**src/rtl/crc_port_arbiter.sv**
```systemverilog
// crc_port_arbiter: packet-granular round-robin arbiter sharing one CRC_Check between NUM_PORTS write ports.
// Define CRC_ARB_TIMEOUT_EN to abort packets whose eop does not arrive within MAX_LEN grant cycles.
module crc_port_arbiter #(
   parameter int NUM_PORTS  = 4,
   parameter int PORT_W     = 2,
   parameter int DATA_WIDTH = 8,
   parameter int CRC_LAT    = 1,
   parameter int MAX_LEN    = 64
) (
   input  logic                             clk,
   input  logic                             rst_n,
   input  logic [NUM_PORTS-1:0]             req,
   input  logic [NUM_PORTS-1:0]             in_sop,
   input  logic [NUM_PORTS-1:0]             in_eop,
   input  logic [NUM_PORTS-1:0]             in_valid,
   input  logic [NUM_PORTS*DATA_WIDTH-1:0]  in_data,
   output logic [NUM_PORTS-1:0]             gnt,
   output logic                             wr_sop,
   output logic                             wr_eop,
   output logic                             wr_valid,
   output logic [DATA_WIDTH-1:0]            wr_data,
   input  logic                             crc_valid,
   output logic                             rpt_valid,
   output logic [PORT_W-1:0]                rpt_port,
   output logic                             rpt_ok,
   output logic                             rpt_timeout
);
   localparam int CW = $clog2(MAX_LEN + 8);
   localparam logic [1:0] IDLE = 2'd0, GRANT = 2'd1, WAIT = 2'd2, REPORT = 2'd3;
   logic [1:0]        state;
   logic [PORT_W-1:0] ptr, idx, pick;
   logic [CW-1:0]     cnt;
   // scan downward so the requester closest above ptr is the last (winning) assignment
   always_comb begin
      pick = ptr;
      for (int i = NUM_PORTS - 1; i >= 0; i--)
         if (req[(int'(ptr) + i) % NUM_PORTS]) pick = PORT_W'((int'(ptr) + i) % NUM_PORTS);
   end
   always_ff @(posedge clk) begin
      if (!rst_n) begin
         state       <= IDLE;
         ptr         <= '0;
         idx         <= '0;
         cnt         <= '0;
         gnt         <= '0;
         wr_sop      <= 1'b0;
         wr_eop      <= 1'b0;
         wr_valid    <= 1'b0;
         wr_data     <= '0;
         rpt_valid   <= 1'b0;
         rpt_port    <= '0;
         rpt_ok      <= 1'b0;
         rpt_timeout <= 1'b0;
      end else begin
         wr_sop    <= 1'b0;
         wr_eop    <= 1'b0;
         wr_valid  <= 1'b0;
         wr_data   <= '0;
         rpt_valid <= 1'b0;
         case (state)
            IDLE: if (|req) begin
               gnt   <= NUM_PORTS'(1) << pick;
               idx   <= pick;
               cnt   <= CW'(1);
               state <= GRANT;
            end
            GRANT: begin
               wr_sop   <= in_sop[idx];
               wr_eop   <= in_eop[idx];
               wr_valid <= in_valid[idx];
               wr_data  <= in_data[idx*DATA_WIDTH +: DATA_WIDTH];
               cnt      <= cnt + 1'b1;
               if (in_eop[idx]) begin
                  gnt   <= '0;
                  cnt   <= '0;
                  state <= WAIT;
               end
`ifdef CRC_ARB_TIMEOUT_EN
               else if (cnt == CW'(MAX_LEN)) begin
                  gnt         <= '0;
                  wr_eop      <= 1'b1;
                  rpt_valid   <= 1'b1;
                  rpt_port    <= idx;
                  rpt_ok      <= 1'b0;
                  rpt_timeout <= 1'b1;
                  state       <= REPORT;
               end
`endif
            end
            WAIT: begin
               cnt <= cnt + 1'b1;
               if (cnt == CW'(CRC_LAT)) begin
                  rpt_valid   <= 1'b1;
                  rpt_port    <= idx;
                  rpt_ok      <= crc_valid;
                  rpt_timeout <= 1'b0;
                  state       <= REPORT;
               end
            end
            default: begin
               ptr   <= (idx == PORT_W'(NUM_PORTS - 1)) ? '0 : idx + 1'b1;
               state <= IDLE;
            end
         endcase
      end
   end
endmodule
```
**config.mk**
```make
export PLATFORM = ihp-sg13g2
export DESIGN_NAME = crc_port_arbiter
export DESIGN_NICKNAME = d
export VERILOG_FILES = /design/src/rtl/crc_port_arbiter.sv
export SDC_FILE = /design/constraint.sdc
export NUM_CORES = 1
export LEC_CHECK = 0
export ABC_AREA = 1
export BUFFER_PORTS_ARGS = -buffer_cell sg13g2_buf_1
export CAP_MARGIN = 20
export CORE_UTILIZATION = 45
export DETAILED_ROUTE_END_ITERATION = 8
export HOLD_SLACK_MARGIN = 0.12
export PLACE_DENSITY = 0.72
export SKIP_CTS_REPAIR_TIMING = 1
export SYNTH_ARGS = -nofsm -noshare
export SYNTH_HDL_FRONTEND = slang
export SYNTH_SLANG_ARGS = --single-unit
```
**constraint.sdc**
```tcl
create_clock -name clk -period 2.45 [get_ports clk]
set_clock_uncertainty 0.1 [all_clocks]
set_input_delay 0.3675 -clock clk [delete_from_list [all_inputs] [get_ports clk]]
set_output_delay 0.3675 -clock clk [all_outputs]
set_load 0.01 [all_outputs]
```
-- Word level (Yosys, flattened, before mapping)
Cells that the tools add are included.
- add/subtract/negate cells: 5
- order comparisons: 5
- eq/ne operators: 7
- shifts and indexed selects: 2
- multiplexer cells: 33
- bitwise operators: 3
- reductions and logical operators: 15
- operators with widths (operator ; count):
    32-bit by 6-bit variable part select with 8-bit output ; 1
    7-bit one-hot mux with 3 select lines ; 1
    2-bit 2-to-1 mux ; 8
    1-bit binary-select mux with 2-bit select ; 7
    7-bit 2-to-1 mux ; 2
    3-bit by 4-bit less-than comparator with 1-bit output, second input constant ; 3
    1-bit 2-to-1 mux ; 11
    2-bit AND reduction ; 5
    4-bit 2-to-1 mux ; 2
    4-bit one-hot mux with 2 select lines ; 1
    7-bit by 1-bit adder with 7-bit output, second input constant ; 1
    7-bit by 1-bit == test with 1-bit output, second input constant ; 1
    2-bit by 3-bit less-than comparator with 1-bit output, second input constant ; 2
    2-bit inequality test, second input constant ; 3
    2-bit one-hot mux with 3 select lines ; 1
    3-bit AND reduction ; 2
    2-bit OR reduction ; 3
    2-bit by 1-bit adder with 2-bit output, second input constant ; 2
    2-bit adder, second input constant ; 2
    2-bit == test, second input constant ; 2
    4-bit OR reduction ; 1
    1-bit by 2-bit << shifter with 4-bit output, first input constant ; 1
    1-bit bitwise AND, first input constant ; 3
    3-bit nonzero test ; 1
    other kinds (4) ; 4
- register bits: 32
- input port bits: 51
- output and inout port bits: 20
- word-level logic and storage cells: 82

-- Longest topological paths before layout
Gate-level depths: netlist of the first run.
- depth in word-level cells: 13
- gate-level depth with buffers: 13
- depth with buffers taken out: 12

-- Least setup slack after synthesis of the first run
Ideal clock, no wire load.
- kind: input-to-reg
- start: input req[1]
- end: register gnt[2]
- library setup time: 0.123 ns
- arrival time: 0.937 ns
- required time: 2.227 ns
- path slack: 1.290 ns
- stages: 10
- path buffers: 0
- cell sequence: nand2_1 nand2_2 and2_2 nor2_2 nand2_2 nand2_2 nand2_2 nor2b_2 nand3_1 a21oi_1
- longest elaborated chain between the ends: 10
- elaborated cells on any way between the ends: 21
- those cells by class: eq/ne (1); shift (1); mux (17); reduce/logical (2)
- ends and longest elaborated chain (element ; line ; RTL):
    start: declaration ; 12 ; input logic [NUM_PORTS-1:0] req,
    1-bit binary-select mux with 2-bit select ; 37 ; if (req[(int'(ptr) + i) % NUM_PORTS]) pick = PORT_W'((int'(ptr) + i) % NUM_PORTS);
    1-bit 2-to-1 mux (implied by the code) (2 in series) ; 37 ;
    2-bit 2-to-1 mux (4 in series) ; 37 ;
    1-bit by 2-bit << shifter with 4-bit output ; 62 ; gnt <= NUM_PORTS'(1) << pick;
    4-bit 2-to-1 mux ; 61 ; IDLE: if (|req) begin
    4-bit one-hot mux with 2 select lines ; 60 ; case (state)
    end signal: assignment ; 62 ;
    end: declaration ; 17 ; output logic [NUM_PORTS-1:0] gnt,
Parallel ways exist; a longest one is shown, timed or not. The select of a mux whose other input is x is not followed.
A chain may end at the register's enable or synchronous reset.

-- Final worst setup path of the first run
- start: register ptr[0]
- end: register gnt[2]
- longest elaborated chain between the ends: 11
- elaborated cells on any way between the ends: 21
- those cells by class: add/sub (3); shift (1); mux (17)
- ends and longest elaborated chain (element ; line ; RTL):
    start: declaration ; 31 ; logic [PORT_W-1:0] ptr, idx, pick;
    start signal: assignment ; 101 ; ptr <= (idx == PORT_W'(NUM_PORTS - 1)) ? '0 : idx + 1'b1;
    2-bit adder ; 37 ;
    1-bit binary-select mux with 2-bit select ; 37 ;
    1-bit 2-to-1 mux (implied by the code) (2 in series) ; 37 ;
    2-bit 2-to-1 mux (3 in series) ; 37 ;
    2-bit 2-to-1 mux (*) ; 37 ;
    1-bit by 2-bit << shifter with 4-bit output (*) ; 62 ;
    4-bit 2-to-1 mux (*) ; 61 ;
    4-bit one-hot mux with 2 select lines (*) ; 60 ;
Mark *: on every way between the ends. The rest lies on a longest branch, timed or not. The select of a mux whose other input is x is not followed.

==> flow_metrics.env, run 1 <==
export IMPL_grt_use_total=0.0697
export IMPL_ios=71
export IMPL_start_kind="flop"
export IMPL_peakVddDrop_uv=4450
export IMPL_crit_fanout=8
export IMPL_syn_area_um2=3600
export IMPL_ys_seq_area_frac=0.435
export IMPL_clk_latency_ns=0.22
export IMPL_sw_frac_of_total=0.250
export IMPL_fin_setup_tns_ns=0
export IMPL_post_route_period_util=0.567
export IMPL_grt_pass1_wl_um=12200
export IMPL_path_common_cell="nand2_2"
export IMPL_vias=1928
export IMPL_place_gp_congestion=0.544
export IMPL_antenna_found_initial=0
export IMPL_hpwlAfterDp_um=6120
export IMPL_maxCapViolCount=0
export IMPL_io_buffers=69
export IMPL_path_buf_inv=2
export IMPL_die_area_um2=15500
export IMPL_p_seq_frac=0.585
export IMPL_p_leak_uw=0.216
export IMPL_nets=430
export IMPL_status="completed"
export IMPL_fmax_mhz=720
export IMPL_synth_largest_area_cell="dfrbpq_1"
export IMPL_highest_layer="Metal4"
export IMPL_drtIter0Drc=71
export IMPL_yosysWarnings=1
export IMPL_synth_top_cell_area_share=0.435
export IMPL_hold_viol=0
export IMPL_combPwrFrac=0.228
export IMPL_arrival_ns=1.38
export IMPL_grt_max_degree=9
export IMPL_post_route_util=0.571
export IMPL_p_per_area_nw_per_um2=308
export IMPL_slew_violations=0
export IMPL_end_kind="flop"
export IMPL_intPower_uw=1020
export IMPL_numClockSinks=32
export IMPL_first_pass_iters=4
export IMPL_antenna_cells=0
export IMPL_overflow=0
export IMPL_rsz0062_at_grt="false"
export IMPL_cp_top_family="simple AND/OR/NAND/NOR gates"
export IMPL_cts_tree="done"
export IMPL_synthTopCellsByArea="dfrbpq_1 44%, a21oi_1 11%, nand2_1 6.9%, o21ai_1 6.3%, nand2b_1 5.3%"
export IMPL_die_w_um=124
export IMPL_avgRoutedWirePerCell_um=19.7
export IMPL_drive_gt1_frac=0.0716
export IMPL_core_um2=7720
export IMPL_drcViolationCount=0
export IMPL_synth_distinct_cells=29
export IMPL_crit_chain="buf_1, inv_8, nor2_1, nor3_2, nor2_1, nand2_2, nand2_2, nand3_1, nand2_2, nand3_1, a21oi_1"
export IMPL_taps=0
export IMPL_vias_per_cell=5.11
export IMPL_cts_buffer_depth=2
export IMPL_worst_slew_pin_slew_ns=0.229
export IMPL_wl_metal2_um=3770
export IMPL_grt_pass1_vias=2026
export IMPL_setup_violations=0
export IMPL_routed_wl_um=7430
export IMPL_p_sw_uw=340
export IMPL_cts_root_buf="buf_4"
export IMPL_cts_max_level=3
export IMPL_path_class="reg -> reg"
export IMPL_cp_slowest_cell="buf_1"
export IMPL_fin_area_um2=4410
export IMPL_synth_ff_type="dfrbpq_1"
export IMPL_placed_area_um2=4280
export IMPL_cts_made_buffers=9
export IMPL_final_cell_mix="81 x buf_1, 43 x a21oi_1, 34 x nand2_1, 32 x dfrbpq_1, 32 x tiehi"
export IMPL_path_clk_slew_ns=0.04
export IMPL_fin_crit_ns=1.39
export IMPL_start_util=0.467
export IMPL_drv_fanout=0
export IMPL_cpPeakStageDelay_ns=0.22
export IMPL_metal4_length_um=38
export IMPL_crit_required_ns=2.44
export IMPL_slew_headroom=0.909
export IMPL_die_height_um=124
export IMPL_areaGrowthSynthToFinish_pct=22.5
export IMPL_synthCells=267
export IMPL_ys_ff_latch=32
export IMPL_num_rows=23
export IMPL_mostFrequentLayoutCell="buf_1"
export IMPL_syn_area_per_cell_um2=13.5
export IMPL_wl_metal3_um=3620
export IMPL_ant_nets=0
export IMPL_p_clk_frac=0.187
export IMPL_hold_path_class="reg -> reg"
[routing by layer]
layer   track usage  vias to the layer above
Metal5            0                        -
Metal4            0                        0
Metal3        0.117                       12
Metal2        0.168                      835
Metal1            -                     1081
[synthesized netlist by cell type, types with 2 or more instances]
| library cell | number |
|---|---|
| nor2_2 | 4 |
| nand2_1 | 34 |
| nand2b_1 | 21 |
| nand3_1 | 18 |
| nor2_1 | 19 |
| xnor2_1 | 2 |
| o21ai_1 | 25 |
| nor3_1 | 2 |
| buf_1 | 9 |
| nand2_2 | 8 |
| a22oi_1 | 4 |
| dfrbpq_1 | 32 |
| a21oi_1 | 43 |
| inv_1 | 31 |
[worst register-to-register path, delay by kind of cell, from the launching register on]
family	cells	stage delay, ns
and+or+nand+nor	8	0.63
DFF	1	0.19
AOI/OAI and AO/OA	1	0.08
buffers and inverters	2	0.28
[registers in the layout (all words and copies together) (netlist names), 2 cells and up]
name      count
wr_data       8
cnt           7
gnt           4
idx           2
ptr           2
rpt_port      2
state         2
[metrics by stage]
step,cells,setup slack (ns),hold WS [ns],power [uW]
after floorplan,298,1.29,0.161,1030
after global placement,368,1.09,0.182,1110
after detailed placement,368,1.07,0.182,1110
after CTS,377,1.07,0.191,1370
after global routing,377,0.879,0.207,1440
final,377,1.06,0.188,1360
[power by group through the flow]
stage               registers (uW)  clock network (uW)  logic, uW
floorplan                      806                   0        226
global placement               803                   0        304
detailed placement             804                   0        309
CTS                            796                 266        311
global route                   799                 287        358
finish                         796                 255        310
[area by class of cell]
| cell class | instances | area, um^2 |
|---|---|---|
| fill | 477 | 3310 |
| multi-input combinational | 189 | 1690 |
| sequential | 32 | 1570 |
| timing repair buffer | 81 | 588 |
| tie | 33 | 240 |
| inverter | 33 | 194 |
| clock buffer | 9 | 131 |
[worst paths after layout]
| check | from | end | slack (ns) | cells past startpoint |
|---|---|---|---|---|
| hold / removal | cnt[6] | cnt[6] | 0.19 | 1 |
| setup / recovery | ptr[0] | gnt[2] | 1.06 | 11 |
| hold reg to reg | cnt[6] | cnt[6] | 0.19 | 1 |
| setup reg to reg | ptr[0] | gnt[2] | 1.06 | 11 |
[logic make-up (layout without fill, tap and decap cells)]
group	after synthesis	after routing	synth area share
AO/OA/AOI/OAI	74	74	0.191
buffers and inverters	44	123	0.0912
flip-flops	32	32	0.435
AND/OR/NAND/NOR	112	112	0.266
other	2	33	0.00403
XOR/XNOR	3	3	0.0121
Note: power is estimated with default switching activity, not from simulation.
==> run 2, diff against run 1 <==
--- a/config.mk
+++ b/config.mk
@@ -5,13 +5,13 @@
 export SDC_FILE = /design/constraint.sdc
 export NUM_CORES = 1
 export LEC_CHECK = 0
-export ABC_AREA = 1
+export ABC_AREA = 0
 export BUFFER_PORTS_ARGS = -buffer_cell sg13g2_buf_1
 export CAP_MARGIN = 20
 export CORE_UTILIZATION = 45
 export DETAILED_ROUTE_END_ITERATION = 8
 export HOLD_SLACK_MARGIN = 0.12
-export PLACE_DENSITY = 0.72
+export PLACE_DENSITY = 0.75
 export SKIP_CTS_REPAIR_TIMING = 1
 export SYNTH_ARGS = -nofsm -noshare
 export SYNTH_HDL_FRONTEND = slang
==> constraint.sdc (replaced) <==
create_clock -name clk -period 1.27 [get_ports clk]
set_clock_uncertainty 0.1 [all_clocks]
set_input_delay 0.1905 -clock clk [delete_from_list [all_inputs] [get_ports clk]]
set_output_delay 0.1905 -clock clk [all_outputs]
set_load 0.01 [all_outputs]
==> run 2 against run 1 <==
  * Clock power grew 92%
  * Fmax grew 20%
  * Critical path depth down 5
  * Global-route usage is 0.12 points lower
  * Hold slack improved by 0.0039 ns
  * Critical endpoint is now cnt[3]
  * Largest power group unchanged
==> flow_metrics.env, run 2 <==
export IMPL_die_height_um=123
export IMPL_start_util=0.480
export IMPL_path_clk_slew_ns=0.04
export IMPL_grt_pass1_wl_um=11800
export IMPL_syn_area_um2=3490
export IMPL_synth_ff_type="dfrbpq_1"
export IMPL_regArea_um2=1570
export IMPL_hold_viol=0
export IMPL_slew_violations=0
export IMPL_hpwlAfterDp_um=5850
export IMPL_final_cell_mix="90 x buf_1, 32 x dfrbpq_1, 32 x tiehi, 22 x nand2_1, 18 x a21oi_1"
export IMPL_crit_fanout=8
export IMPL_taps=0
export IMPL_cts_root_buf="buf_4"
export IMPL_cts_tree="done"
export IMPL_synthTopCellsByArea="dfrbpq_1 45%, mux4_1 11%, a21oi_1 4.7%, nand2_1 4.6%, o21ai_1 3.4%"
export IMPL_reg_largest_list="wr_data: 8 flops, cnt: 7 flops, gnt: 4 flops"
export IMPL_post_route_util=0.605
export IMPL_regMostFlops="wr_data"
export IMPL_drtIter0Drc=81
export IMPL_antenna_found_initial=0
export IMPL_cts_made_buffers=9
export IMPL_fin_crit_ns=1.16
export IMPL_drive_gt1_frac=0.0528
export IMPL_worst_slew_pin_slew_ns=0.331
export IMPL_cts_buffer_depth=2
export IMPL_drv_fanout=0
export IMPL_drcViolationCount=0
export IMPL_arrival_ns=1.15
export IMPL_fin_area_um2=4400
export IMPL_end_kind="flop"
export IMPL_num_rows=22
export IMPL_ys_seq_area_frac=0.450
export IMPL_syn_area_per_cell_um2=17.4
export IMPL_vias=1748
export IMPL_maxCapViolCount=0
export IMPL_fin_setup_tns_ns=0
export IMPL_overflow=0
export IMPL_nets=375
export IMPL_routed_wl_um=7130
export IMPL_synth_most_common_cell="dfrbpq_1"
export IMPL_slew_headroom=0.868
export IMPL_grt_use_total=0.0685
export IMPL_synth_top_cell_area_share=0.450
export IMPL_setup_violations=0
export IMPL_clk_latency_ns=0.22
export IMPL_first_pass_iters=4
export IMPL_ys_ff_latch=32
export IMPL_core_um2=7260
export IMPL_synth_distinct_cells=35
export IMPL_grt_pass1_vias=1804
export IMPL_grt_max_degree=9
export IMPL_die_w_um=123
export IMPL_crit_required_ns=1.26
export IMPL_avgRoutedWirePerCell_um=22.1
export IMPL_p_leak_uw=0.193
export IMPL_yosysWarnings=1
export IMPL_synthCells=200
export IMPL_multi_input_area_um2=1730
export IMPL_p_per_area_nw_per_um2=522
export IMPL_n_fill_cell=414
export IMPL_synth_largest_area_cell="dfrbpq_1"
export IMPL_antenna_cells=0
export IMPL_start_kind="flop"
export IMPL_io_buffers=69
export IMPL_largest_register_ff_count=8
export IMPL_rsz0062_at_grt="false"
export IMPL_placed_area_um2=4230
export IMPL_numClockSinks=32
export IMPL_synth_common_cells="32 x dfrbpq_1, 22 x nand2_1, 18 x a21oi_1"
export IMPL_cts_max_level=3
export IMPL_hold_path_class="in -> reg"
export IMPL_status="completed"
export IMPL_fmax_mhz=863
export IMPL_areaGrowthSynthToFinish_pct=26.1
export IMPL_path_class="reg -> reg"
export IMPL_post_route_period_util=0.913
export IMPL_ios=71
export IMPL_vias_per_cell=5.43
export IMPL_peakVddDrop_uv=5140
export IMPL_ant_nets=0
export IMPL_die_area_um2=15100
export IMPL_mostFrequentLayoutCell="buf_1"
export IMPL_place_gp_congestion=0.480
==> run 2: changes by cell type in the layout (fill, tap and decap cells not counted), sizes merged, moves of 5 or more <==
cell / previous run / this run
mux4: 0 / 10
nand2: 42 / 24
nor2: 23 / 11
inv: 33 / 9
o21ai: 25 / 13
buf: 90 / 99
mux2: 0 / 5
a21oi: 44 / 19
nor2b: 2 / 12
and2: 1 / 6
nand3: 18 / 11
nand2b: 21 / 9
==> run 2: metrics by stage <==
stage / total power, uW / setup WS, ns / cells / hold slack (ns)
finish: 2290 / 0.111 / 322 / 0.192
global route: 2390 / 0.00491 / 322 / 0.172
CTS: 2300 / 0.110 / 320 / 0.0281
detailed placement: 1810 / 0.0806 / 311 / 0.191
global placement: 1810 / 0.112 / 311 / 0.188
floorplan: 1710 / 0.162 / 231 / 0.177
==> run 2: critical path, stage by stage, from the launching register on <==
cell      delay (ns)
dfrbpq_1        0.26
buf_1           0.13
nand2_1         0.06
or2_2           0.17
nand3_1         0.10
a21oi_1         0.10
nor3_2          0.10
==> run 2: path summary, 6_finish.rpt <==
check | start | to | slack (ns) | depth (start not counted)
max reg2reg | state[0] | cnt[3] | 0.11 | 6
min | in_data[6] | wr_data[6] | 0.19 | 3
min reg2reg | gnt[3] | gnt[3] | 0.20 | 2
max | state[0] | cnt[3] | 0.11 | 6
==> run 2: kinds of logic (layout without fill, tap and decap cells) <==
| group | count (synthesis) | after routing | synth area share |
|---|---|---|---|
| AOI/OAI and AO/OA | 38 | 38 | 0.106 |
| DFF | 32 | 32 | 0.450 |
| buffers and inverters | 19 | 110 | 0.0515 |
| xor gates and xnor gates | 3 | 3 | 0.0125 |
| muxes | 15 | 15 | 0.135 |
| other | 2 | 33 | 0.00416 |
| and+or+nand+nor | 91 | 91 | 0.241 |
==> run 2: layer usage <==
metal / wire [um] / global-route usage / up-vias
Metal1: - / - / 955
Metal2: 4230 / 0.193 / 764
Metal3: 2780 / 0.0942 / 29
Metal4: 122 / 0 / 0
Metal5: 0 / 0 / -
==> run 2: layout make-up <==
class / count / share of cell area
clock buffers: 9 / 0.0297
tie cells: 33 / 0.0545
inverters: 9 / 0.0111
multi-input cells: 147 / 0.392
repair buffers: 92 / 0.156
flip-flops and latches: 32 / 0.356
==> run 2: power breakdown <==
group	switching, uW	total (uW)	internal [uW]
clock	231	490	258
combinational	174	349	175
sequential	24.9	1460	1430
total	429	2290	1860
==> run 3, diff against run 2 <==
--- a/config.mk
+++ b/config.mk
@@ -12,6 +12,7 @@
 export DETAILED_ROUTE_END_ITERATION = 8
 export HOLD_SLACK_MARGIN = 0.12
 export PLACE_DENSITY = 0.75
+export SETUP_SLACK_MARGIN = 0.2
 export SKIP_CTS_REPAIR_TIMING = 1
 export SYNTH_ARGS = -nofsm -noshare
 export SYNTH_HDL_FRONTEND = slang
==> run 3 against run 2 <==
  * Worst setup slack better by 0.028 ns
  * Sequential power hardly changed
  * Non-clock buffer count is 14 higher
  * Combinational power is 6.6% higher
  * Core utilization is 3.2 points higher
  * Sequential share of layout area is 1.4 points lower
  * Critical path depth stayed put
==> flow_metrics.env, run 3 (synthesis results as in run 2) <==
export IMPL_drive_gt1_frac=0.125
export IMPL_antenna_found_initial=0
export IMPL_cts_buffer_depth=2
export IMPL_die_w_um=123
export IMPL_rrSetupSlack_ns=0.14
export IMPL_crit_cells=6
export IMPL_grt_pass1_wl_um=11400
export IMPL_end_kind="flop"
export IMPL_first_pass_iters=4
export IMPL_path_buf_inv=1
export IMPL_antenna_cells=0
export IMPL_path_clk_slew_ns=0.04
export IMPL_hold_start="in_data[12]"
export IMPL_drtIter0Drc=100
export IMPL_crit_fanout=5
export IMPL_vias_per_cell=5.41
export IMPL_mostFrequentLayoutCell="buf_1"
export IMPL_r2r_start="idx[0]"
export IMPL_crit_required_ns=1.27
export IMPL_rr_worst_depth=6
export IMPL_ant_nets=0
export IMPL_fin_setup_tns_ns=0
export IMPL_fin_crit_ns=1.13
export IMPL_cp_slowest_cell="dfrbpq_2"
export IMPL_largest_register_ff_count=8
export IMPL_areaGrowthSynthToFinish_pct=32.8
export IMPL_fin_cells=343
export IMPL_regArea_um2=1590
export IMPL_worst_slew_pin_slew_ns=0.331
export IMPL_hpwlAfterDp_um=5920
export IMPL_start_util=0.480
export IMPL_path_common_cell="a21oi_1"
export IMPL_r2r_end="cnt[4]"
export IMPL_die_area_um2=15100
export IMPL_taps=0
export IMPL_final_cell_mix="108 x buf_1, 32 x tiehi, 22 x dfrbpq_1, 16 x nand2_1, 15 x a21oi_1"
export IMPL_slew_headroom=0.868
export IMPL_nets=389
export IMPL_setup_violations=0
export IMPL_vias=1855
export IMPL_clk_latency_ns=0.23
export IMPL_p_leak_uw=0.184
export IMPL_status="completed"
export IMPL_start_kind="flop"
export IMPL_hold_slack_ns=0.186
export IMPL_post_route_period_util=0.890
export IMPL_multi_input_area_um2=1780
export IMPL_slew_violations=0
export IMPL_place_gp_congestion=0.479
export IMPL_hold_end="wr_data[4]"
export IMPL_cts_tree="done"
export IMPL_hold_depth=3
export IMPL_grt_pass1_vias=1787
export IMPL_peakVddDrop_uv=4200
export IMPL_regMostFlops="wr_data"
export IMPL_reg_largest_list="wr_data: 8 flops, cnt: 7 flops, gnt: 4 flops"
export IMPL_io_buffers=69
export IMPL_avgRoutedWirePerCell_um=22.6
export IMPL_numClockSinks=32
export IMPL_drv_fanout=0
export IMPL_routed_wl_um=7750
export IMPL_grt_max_degree=9
export IMPL_grt_use_total=0.0671
export IMPL_crit_chain="mux2_1, or3_2, buf_1, a21oi_1, o21ai_1, a21oi_1"
export IMPL_cpPeakStageDelay_ns=0.21
export IMPL_drcViolationCount=0
export IMPL_fmax_mhz=884
export IMPL_cts_made_buffers=9
export IMPL_path_class="reg -> reg"
export IMPL_rsz0062_at_grt="true"
export IMPL_p_per_area_nw_per_um2=521
export IMPL_cp_top_family="compound AO/OA/AOI/OAI gates"
export IMPL_cts_root_buf="buf_4"
export IMPL_arrival_ns=1.13
export IMPL_core_um2=7260
export IMPL_hold_path_class="in -> reg"
export IMPL_ios=71
export IMPL_overflow=0
export IMPL_cts_max_level=3
export IMPL_hold_viol=0
export IMPL_n_fill_cell=392
export IMPL_die_height_um=123
export IMPL_num_rows=22
export IMPL_dp_cells=307
export IMPL_maxCapViolCount=0
## run 3: cell count changes in the layout (fill, tap and decap cells not counted), moves of 6 or more
cell,previous run,this run
buf_1,90,108
dfrbpq_1,32,22
dfrbpq_2,0,10
nand2_1,22,16
nand2_2,2,8
## run 3: worst max-delay path by stage
stage                         from      to
after detailed placement    req[0]  gnt[1]
after floorplan             idx[0]  cnt[3]
after CTS                 state[1]  gnt[3]
final                       idx[0]  cnt[4]
after global routing        idx[0]  cnt[4]
after global placement      req[0]  gnt[0]
## run 3: worst reg2reg max path, stage delays in order (launching register included)
cell and delay [ns]:
dfrbpq_2 0.21, mux2_1 0.18, or3_2 0.21, buf_1 0.09, a21oi_1 0.08, o21ai_1 0.07, a21oi_1 0.08
## run 3: metrics by stage
stage | total power, uW | util | cell area (um^2) | setup slack [ns]
after floorplan | 1710 | - | 3710 | 0.184
final | 2410 | 0.637 | 4630 | 0.139
after global placement | 1800 | 0.579 | 4210 | 0.0827
after detailed placement | 1810 | 0.579 | 4210 | 0.0337
after global routing | 2510 | 0.637 | 4630 | 0.0938
after CTS | 2380 | 0.604 | 4390 | 0.130
## run 3: layer usage
| layer | track usage | vias up | part of all wire | wire (um) |
|---|---|---|---|---|
| Metal4 | 0 | 2 | 0.050 | 391 |
| Metal1 | - | 990 | - | - |
| Metal3 | 0.0901 | 80 | 0.37 | 2830 |
| Metal5 | 0 | - | 0.0021 | 16 |
| Metal2 | 0.192 | 783 | 0.58 | 4510 |
## run 3: final cells by class
cell class | instances | share of cell area
clock buffers | 16 | 0.0392
inverters | 9 | 0.0106
multi-input cells | 147 | 0.384
flip-flops and latches | 32 | 0.342
tie cells | 33 | 0.0517
repair buffers | 106 | 0.172
## run 3: report_power, final
group	total, uW	internal [uW]	switching (uW)
sequential	1460	1440	26.0
clock	577	321	256
combinational	372	188	184
